--- config.mk ---
export PLATFORM = ihp-sg13g2
export DESIGN_NAME = mul_sequencer
export DESIGN_NICKNAME = d
export VERILOG_FILES = /design/src/rtl/mul_sequencer.sv
export SDC_FILE = /design/constraint.sdc
export NUM_CORES = 1
export LEC_CHECK = 0
export ABC_AREA = 1
export ABC_CLOCK_PERIOD_IN_PS = 2300
export BUFFER_PORTS_ARGS = -buffer_cell sg13g2_buf_2
export CAP_MARGIN = 20
export CELL_PAD_IN_SITES_DETAIL_PLACEMENT = 2
export CELL_PAD_IN_SITES_GLOBAL_PLACEMENT = 2
export CORE_ASPECT_RATIO = 0.5
export CORE_MARGIN = 20
export CORE_UTILIZATION = 34
export CTS_CLUSTER_DIAMETER = 30
export DETAILED_ROUTE_END_ITERATION = 12
export GPL_TIMING_DRIVEN = 0
export PLACE_DENSITY = 0.9
export SKIP_CTS_REPAIR_TIMING = 1
export SYNTH_ARGS = -nofsm -noshare
export SYNTH_HDL_FRONTEND = slang
export SYNTH_SLANG_ARGS = --single-unit
--- constraint.sdc ---
create_clock -name clk_i -period 2.3 [get_ports clk_i]
set_clock_uncertainty 0.2 [all_clocks]
set_input_delay 0.23 -clock clk_i [delete_from_list [all_inputs] [get_ports clk_i]]
set_output_delay 0.23 -clock clk_i [all_outputs]
set_load 0.02 [all_outputs]
--- src/rtl/mul_sequencer.sv ---
//------------------------------------------------------------------------------
// +----------------------------------------------------------------------------+
// | Module      : mul_sequencer                                                |
// | Description : Iterative shift-and-add multiplier sequencer for the EX      |
// |               stage. It stalls the front of the pipeline while a multiply  |
// |               runs and presents the low WIDTH bits of the product for one  |
// |               cycle with done_o.                                           |
// | Options     : `define MUL_EARLY_TERM_EN to finish as soon as the remaining |
// |               multiplier bits are all zero.                                |
// | Revision    : 1.0 - initial release                                        |
// +----------------------------------------------------------------------------+
//------------------------------------------------------------------------------
`default_nettype none

module mul_sequencer #(
   parameter int          WIDTH    = 32,
   parameter logic [3:0]  MUL_CODE = 4'b1001
) (
   input  logic             clk_i,
   input  logic             rst_i,
   input  logic             valid_i,
   input  logic [3:0]       ALUCtrl_i,
   input  logic [WIDTH-1:0] data1_i,
   input  logic [WIDTH-1:0] data2_i,
   input  logic             flush_i,
   output logic             stall_o,
   output logic             busy_o,
   output logic             done_o,
   output logic [WIDTH-1:0] result_o
);

   // Step counter only has to reach WIDTH-1.
   localparam int                CNT_W  = (WIDTH > 1) ? $clog2(WIDTH) : 1;
   localparam logic [CNT_W-1:0]  C_LAST = CNT_W'(WIDTH - 1);

   typedef enum logic [1:0] {
      ST_IDLE = 2'd0,
      ST_RUN  = 2'd1,
      ST_DONE = 2'd2
   } state_t;

   state_t              r_state;
   state_t              w_state_nxt;

   logic [WIDTH-1:0]    r_acc;
   logic [WIDTH-1:0]    r_mcand;
   logic [WIDTH-1:0]    r_mplier;
   logic [CNT_W-1:0]    r_count;
   logic [WIDTH-1:0]    r_result;

   logic                w_req;
   logic [WIDTH-1:0]    w_acc_step;
   logic [WIDTH-1:0]    w_mcand_shift;
   logic [WIDTH-1:0]    w_mplier_shift;
   logic                w_last;
   logic                w_stall;

   assign w_req = valid_i && (ALUCtrl_i == MUL_CODE);

   // One shift-and-add step; sums wrap modulo 2^WIDTH so the low word is
   // correct for both signed and unsigned operands.
   always_comb begin
      w_acc_step     = r_mplier[0] ? (r_acc + r_mcand) : r_acc;
      w_mcand_shift  = r_mcand << 1;
      w_mplier_shift = r_mplier >> 1;
`ifdef MUL_EARLY_TERM_EN
      // Stop once no set multiplier bits remain; the count bound still applies.
      w_last         = (r_count == C_LAST) || (w_mplier_shift == '0);
`else
      w_last         = (r_count == C_LAST);
`endif
   end

   // State register; reset wins over everything else.
   always_ff @(posedge clk_i) begin
      if (rst_i) begin
         r_state <= ST_IDLE;
      end else begin
         r_state <= w_state_nxt;
      end
   end

   // Next-state and stall decode; flush overrides any request or step.
   always_comb begin
      w_state_nxt = r_state;
      w_stall     = 1'b0;
      case (r_state)
         ST_IDLE: begin
            if (flush_i) begin
               w_state_nxt = ST_IDLE;
            end else if (w_req) begin
               w_state_nxt = ST_RUN;
               w_stall     = 1'b1;
            end
         end
         ST_RUN: begin
            if (flush_i) begin
               w_state_nxt = ST_IDLE;
            end else begin
               w_stall = 1'b1;
               if (w_last) begin
                  w_state_nxt = ST_DONE;
               end
            end
         end
         ST_DONE: begin
            // Result is consumed this cycle; the same request is not re-taken.
            w_state_nxt = ST_IDLE;
         end
         default: begin
            w_state_nxt = ST_IDLE;
         end
      endcase
   end

   // Operand latch, iteration datapath and result capture.
   always_ff @(posedge clk_i) begin
      if (rst_i) begin
         r_acc    <= '0;
         r_mcand  <= '0;
         r_mplier <= '0;
         r_count  <= '0;
         r_result <= '0;
      end else if (flush_i) begin
         r_count  <= '0;
      end else begin
         case (r_state)
            ST_IDLE: begin
               if (w_req) begin
                  r_mcand  <= data1_i;
                  r_mplier <= data2_i;
                  r_acc    <= '0;
                  r_count  <= '0;
               end
            end
            ST_RUN: begin
               r_acc    <= w_acc_step;
               r_mcand  <= w_mcand_shift;
               r_mplier <= w_mplier_shift;
               r_count  <= r_count + CNT_W'(1);
               if (w_last) begin
                  r_result <= w_acc_step;
               end
            end
            default: begin
               r_count <= r_count;
            end
         endcase
      end
   end

   assign stall_o  = w_stall;
   assign busy_o   = (r_state == ST_RUN);
   assign done_o   = (r_state == ST_DONE);
   assign result_o = r_result;

endmodule

`default_nettype wire

==> impl_metrics.csv, run 1 <==
group,metric,value,unit
pwr,vdd_drop_max,16400,uV
logic_synthesis,synth_seq_area_share,46.6,%
logic_synthesis,synth_top_cell_area_share,46.6,%
critical_path,cp_data_arrival_time,3420,ps
logic_synthesis,synth-compound-area-share,22.0,%
global_route,grt.overflow.total,0,
sta,min_period_over_period,151,%
sta,rsz0062_at_grt,"true",
critical_path,cp.required,2260,ps
sta,drv_fanout,1,
drt,metal3_length,23.5,mm
critical_path,crit_start,"r_mcand[2]",
critical_path,critPathCapture,"r_acc[29]",
critical_path,critPathMaxStageDelay,260,ps
finish,nFillCells,2605,
floorplanning,core_area,40300,sq um
logic_synthesis,yosysTopAreaCell,"dfrbpq_1",
floorplanning,num_rows,37,
critical_path,timing.critical_path.mode_cell,"nand2_2",
floorplanning,initial_core_util,35.2,%
critical_path,r2r_start,"r_mcand[2]",
drt,via_count,9679,
placed_design,hpwl,33.6,mm
floorplanning,dieArea,60700,sq um
critical_path,cpMaxStageDelayCell,"xor2_1",
global_route,grt_pass1_vias,9126,
outcome,outcome,"finished, violations left",
clock_network,htree_levels,5,
floorplanning,die_w,329,um
sta,slew_viol_final,0,
finish,antenna-diode-count,0,
placed_design,gp_congestion,0.477,
clock_network,cts_sinks,135,
critical_path,reg2regPathDepth,34,
logic_synthesis,synth.area.top_cells,"dfrbpq_1 47%, a21oi_1 14%, o21ai_1 7.7%",
critical_path,r2r_slack,-1160,ps
finish,syn_to_final_growth,40.7,%
outcome,violations,"negative hold slack, max-fanout violations, negative setup slack",
global_route,grt_max_degree,17,
pwr,power_density,394,nW/um^2
logic_synthesis,ys.warnings.count,1,
clock_network,clk_transition_reported_paths,20,ps
critical_path,crit_type,"reg2reg",
clock_network,numCtsBuffers,49,
logic_synthesis,synth-xor-area-share,2.45,%
drt,avgViaCountPerCell,6.59,
sta,fmax,289,MHz
floorplanning,tap_cells,0,
sta,worst_hold_slack,-44.7,ps
sta,setup_viol,40,
logic_synthesis,synth-seq-cells,135,
finish,design_area,20000,sq um
sta,hold_violations,2,
clock_network,clkLatencyLatePin,320,ps
logic_synthesis,synthSimpleGateAreaFrac,22.4,%
clock_network,cts_tree,"built",
placed_design,place_area,16600,sq um
finish,multi_input_area,6800,sq um
clock_network,cts_buffer_depth,3,
drt,wl_metal4,3.84,mm
finish,drive_gt1_share,17.4,%
logic_synthesis,muxShareOfSynthArea,0,%
global_route,antenna_found_initial,0,
flow_run,max-cap-violations,0,
finish,stdcell_count,1469,
sta,setup_ws,-1160,ps
global_route,grt_pass1_wl,74.9,mm
sta,tightest_slew,347,ps
global_route,grt_usage,11.0,%
logic_synthesis,syn_avg_cell_area,13.9,sq um
drt,drt-pass1-iter-count,6,
floorplanning,die_y,185,um
sta,finalCriticalPeriod,3460,ps
drt,ant_nets,0,
drt,wl_per_cell,41.2,um
critical_path,reg2reg_to,"r_acc[29]",
drt,drc,0,
critical_path,cp-start-kind,"flip-flop",
floorplanning,io_pins,107,
drt,routed_wl,60.5,mm
drt,drt-initial-drc-count,706,
finish,fin_nets,1535,
logic_synthesis,ys_types,28,
hold_path,hp-class,"in2reg",
finish,seqCellArea,6620,sq um
logic_synthesis,syn_inst,1025,
critical_path,critPathMaxFanout,4,
clock_network,root_buffer,"buf_16",
placed_design,placed_cells,1324,
pwr,leakagePower,1390,nW
placed_design,io_buffers,105,
critical_path,crit_path_end_kind,"flip-flop",
logic_synthesis,synth_comb_area_leader,"simple AND/OR/NAND/NOR gates",
logic_synthesis,synth.cell_area,14200,sq um
drt,wl_metal2,33.1,mm
sta,slew_headroom,86.2,%
## where the power goes
group	internal (W)	switching [W]
combinational	0.000121	0.000196
sequential	0.00322	0.0000140
clock	0.00310	0.00123
total	0.00644	0.00143
## metrics by stage
| stage | utilization [%] | TNS, ps | power, W | setup slack [ps] | hold WS [ps] |
|---|---|---|---|---|---|
| after floorplan | - | -1840 | 0.00337 | -233 | 83.7 |
| after global routing | 49.5 | -31490 | 0.00802 | -1290 | -121 |
| after global placement | 40.0 | -8750 | 0.00345 | -588 | 97.7 |
| after detailed placement | 41.1 | -16510 | 0.00348 | -704 | 113 |
| final | 49.5 | -26080 | 0.00787 | -1160 | -44.7 |
| after CTS | 46.7 | -21710 | 0.00774 | -951 | -137 |
## critical path, delay by kind of cell (launching register included)
family | cells | cell delay, ps
DFF | 1 | 240
xor gates and xnor gates | 2 | 430
and+or+nand+nor | 30 | 2200
AOI/OAI and AO/OA | 2 | 240
## worst min path at each step
stage	start	end	slack [ps]	depth (start not counted)
finish	data1_i[28]	r_mcand[28]	-40	3
CTS	rst_i	r_acc[0]	-140	2
global placement	r_count[2]	r_count[2]	100	2
global route	data2_i[31]	r_mplier[31]	-120	3
floorplan	r_count[2]	r_count[2]	80	2
detailed placement	r_acc[30]	r_acc[30]	110	2
## flip-flops by register name, summed over array words and instances (netlist names)
register	flops
r_acc	32
r_state	2
r_mcand	32
r_count	5
result_o	32
r_mplier	32
## cells by family after synthesis
family	count (synthesis)
xor gates and xnor gates	24
buffers and inverters	142
AOI/OAI and AO/OA	343
other	1
and+or+nand+nor	380
DFF	135
## cell usage after synthesis, drive strengths merged
cell / count
a21oi: 220
a221oi: 1
a22oi: 1
and3: 3
buf: 62
dfrbpq: 135
inv: 80
nand2: 191
nand2b: 55
nand3: 17
nand3b: 1
nand4: 2
nor2: 65
nor2b: 41
nor3: 3
nor4: 1
o21ai: 121
or2: 1
tiehi: 1
xnor2: 3
xor2: 21
## final cells by class
cell class / instances / area share [%]
flip-flops and latches: 135 / 33.1
multi-input cells: 747 / 34.1
inverters: 80 / 2.18
repair buffers: 253 / 11.9
tie cells: 135 / 4.90
clock buffers: 50 / 11.2
clock inverters: 7 / 0.191
plain buffers: 62 / 2.46
## placed cells by master, fill, tap and decap left out, drive strengths merged
cell type	instances
nand3	17
a21oi	220
buf	329
tiehi	135
and3	3
a221oi	1
a22oi	1
nand2b	55
nor3	3
dlygate4sd3	36
inv	87
nor4	1
xor2	21
or2	1
nor2	65
nand4	2
xnor2	3
nand3b	1
nor2b	41
nand2	191
o21ai	121
dfrbpq	135
## per-layer routing
| layer | part of all wire [%] | track usage [%] | vias up |
|---|---|---|---|
| Metal1 | - | - | 4230 |
| Metal2 | 55 | 29.5 | 4948 |
| Metal3 | 39 | 15.6 | 493 |
| Metal4 | 6.3 | 0.401 | 8 |
| Metal5 | 0.096 | 0 | - |
Note: power is estimated with default switching activity, not from simulation.
==> run 2: changes to the inputs <==
--- a/config.mk
+++ b/config.mk
@@ -6,7 +6,6 @@
 export NUM_CORES = 1
 export LEC_CHECK = 0
 export ABC_AREA = 1
-export ABC_CLOCK_PERIOD_IN_PS = 2300
 export BUFFER_PORTS_ARGS = -buffer_cell sg13g2_buf_2
 export CAP_MARGIN = 20
 export CELL_PAD_IN_SITES_DETAIL_PLACEMENT = 2
@@ -18,6 +17,7 @@
 export DETAILED_ROUTE_END_ITERATION = 12
 export GPL_TIMING_DRIVEN = 0
 export PLACE_DENSITY = 0.9
+export RECOVER_POWER = 100
 export SKIP_CTS_REPAIR_TIMING = 1
 export SYNTH_ARGS = -nofsm -noshare
 export SYNTH_HDL_FRONTEND = slang
==> run 2 against run 1 <==
- the flow still finishes with violations (negative hold slack, max-fanout violations, negative setup slack)
- clock power about the same
- worst hold slack got worse by 1.5 ps
- via count increased by 0.24%
- sequential share of layout area increased by 0.11 points
- worst setup slack improved by 56 ps
- cell count unchanged
- utilization decreased by 0.16 points
- critical path depth unchanged
- die area unchanged
- power about the same
- critical endpoint unchanged
- largest cell class unchanged
==> impl_metrics.csv, run 2 (synthesized netlist as in run 1, its figures left out) <==
group,metric,value,unit
critical_path,crit_type,"reg2reg",
drt,ant_nets,0,
clock_network,htree_levels,5,
outcome,violations,"negative hold slack, max-fanout violations, negative setup slack",
critical_path,crit_family,"simple AND/OR/NAND/NOR gates",
drt,routed_wl,60.5,mm
drt,metal3_length,23.5,mm
finish,syn_to_final_growth,40.2,%
global_route,antenna_found_initial,0,
global_route,grt_pass1_wl,74.9,mm
critical_path,cp.required,2260,ps
sta,fmax,293,MHz
floorplanning,io_pins,107,
sta,fin_tns_setup,-24800,ps
global_route,grt.overflow.total,0,
floorplanning,core_area,40300,sq um
pwr,switching_power,0.00144,W
pwr,leakagePower,1390,nW
floorplanning,die_w,329,um
critical_path,crit_path_end_kind,"flip-flop",
hold_path,min_from,"data1_i[28]",
drt,drt-initial-drc-count,721,
floorplanning,die_y,185,um
critical_path,cp_data_arrival_time,3370,ps
outcome,outcome,"finished, violations left",
placed_design,io_buffers,105,
floorplanning,initial_core_util,35.2,%
floorplanning,tap_cells,0,
clock_network,numCtsBuffers,49,
pwr,seqPwrFrac,41.0,%
sta,drv_fanout,1,
critical_path,r2r_start,"r_mcand[2]",
sta,slew_viol_final,0,
sta,setup_viol,40,
finish,mostFrequentLayoutCells,"198 x a21oi_1, 189 x buf_1, 139 x nand2_1",
flow_run,max-cap-violations,0,
critical_path,timing.critical_path.mode_cell,"nand2_2",
global_route,grt_pass1_vias,9126,
sta,finalCriticalPeriod,3410,ps
finish,final_common_cell,"a21oi_1",
finish,drive_gt1_share,15.1,%
critical_path,critPathMaxStageDelay,240,ps
finish,antenna-diode-count,0,
clock_network,cts_sinks,135,
critical_path,cpMaxStageDelayCell,"xor2_1",
floorplanning,num_rows,37,
placed_design,post-place-ws,-704,ps
sta,slew_headroom,83.0,%
pwr,p_comb_share,4.0,%
global_route,grt_max_degree,17,
clock_network,clk_transition_reported_paths,20,ps
sta,setup_ws,-1110,ps
drt,drt-pass1-iter-count,5,
drt,avgViaCountPerCell,6.60,
drt,wl_metal4,4.17,mm
sta,worst_hold_slack,-46.2,ps
pwr,power_frac_clock,55.0,%
drt,wl_per_cell,41.2,um
hold_path,hp-class,"in2reg",
drt,wl_metal2,32.7,mm
sta,tightest_slew,426,ps
pwr,p_int,0.00644,W
placed_design,hpwl,33.6,mm
drt,drc,0,
clock_network,cts_buffer_depth,3,
finish,fin_nets,1535,
critical_path,critPathMaxFanout,4,
pwr,power_density,395,nW/um^2
placed_design,gp_congestion,0.477,
critical_path,worst-path-buf-inv,0,
global_route,grt_usage,11.0,%
clock_network,root_buffer,"buf_16",
critical_path,crit_start,"r_mcand[2]",
sta,rsz0062_at_grt,"true",
clock_network,clkLatencyLatePin,320,ps
pwr,switching_share,18.2,%
floorplanning,dieArea,60700,sq um
drt,via_count,9702,
sta,hold_violations,2,
pwr,vdd_drop_max,16500,uV
critical_path,cp-start-kind,"flip-flop",
sta,min_period_over_period,148,%
clock_network,cts_tree,"built",
-- run 2: changes by cell type in the layout (fill, tap and decap cells not counted) --
| cell | before | now |
|---|---|---|
| buf_1 | 156 | 189 |
| nor2_1 | 63 | 64 |
| buf_2 | 121 | 88 |
| nor2_2 | 2 | 1 |
-- run 2: layout make-up --
cell class	instances	area, sq um
fillers	2627	20400
multi-input cells	747	6800
flip-flops and latches	135	6620
repair buffers	253	2320
clock buffers	50	2230
tie cells	135	980
plain buffers	62	492
inverters	80	435
clock inverters	7	38.1
-- run 2: final timing paths --
| path | end | cells after the start | slack, ps |
|---|---|---|---|
| max | r_acc[29] | 34 | -1110 |
| min | r_mcand[28] | 3 | -50 |
| max reg2reg | r_acc[29] | 34 | -1110 |
| min reg2reg | r_mplier[8] | 2 | 120 |
-- run 2: metal layers --
layer   part of all wire, %  up-vias  GRT usage (%)
Metal1                    -     4229              -
Metal4                  6.9        6          0.401
Metal5                0.046        -              0
Metal3                   39      506           15.6
Metal2                   54     4961           29.5
-- run 2: worst register-to-register path: cells and delay by family (launching register included) --
family | cells | stage delay [ps]
and+or+nand+nor | 30 | 2200
xor gates and xnor gates | 2 | 410
AOI/OAI and AO/OA | 2 | 240
DFF | 1 | 230
-- run 2: power by group through the flow --
stage	clock network, W	registers (W)	logic [W]
6_report	0.00433	0.00323	0.000316
3_5_place_dp	0	0.00325	0.000228
4_1_cts	0.00427	0.00323	0.000240
2_1_floorplan	0	0.00325	0.000127
3_3_place_gp	0	0.00325	0.000205
5_1_grt	0.00445	0.00323	0.000339
-- run 2: through the flow --
step                total power [W]  instances  cell area, sq um  utilization [%]  hold slack (ps)
finish                      0.00787       1469             19900             49.4            -46.2
global route                0.00802       1469             19900             49.4             -121
CTS                         0.00774       1381             18800             46.7             -137
detailed placement          0.00348       1324             16600             41.1              113
global placement            0.00345       1264             16100             40.0             97.7
floorplan                   0.00337       1159             15200                -             83.7
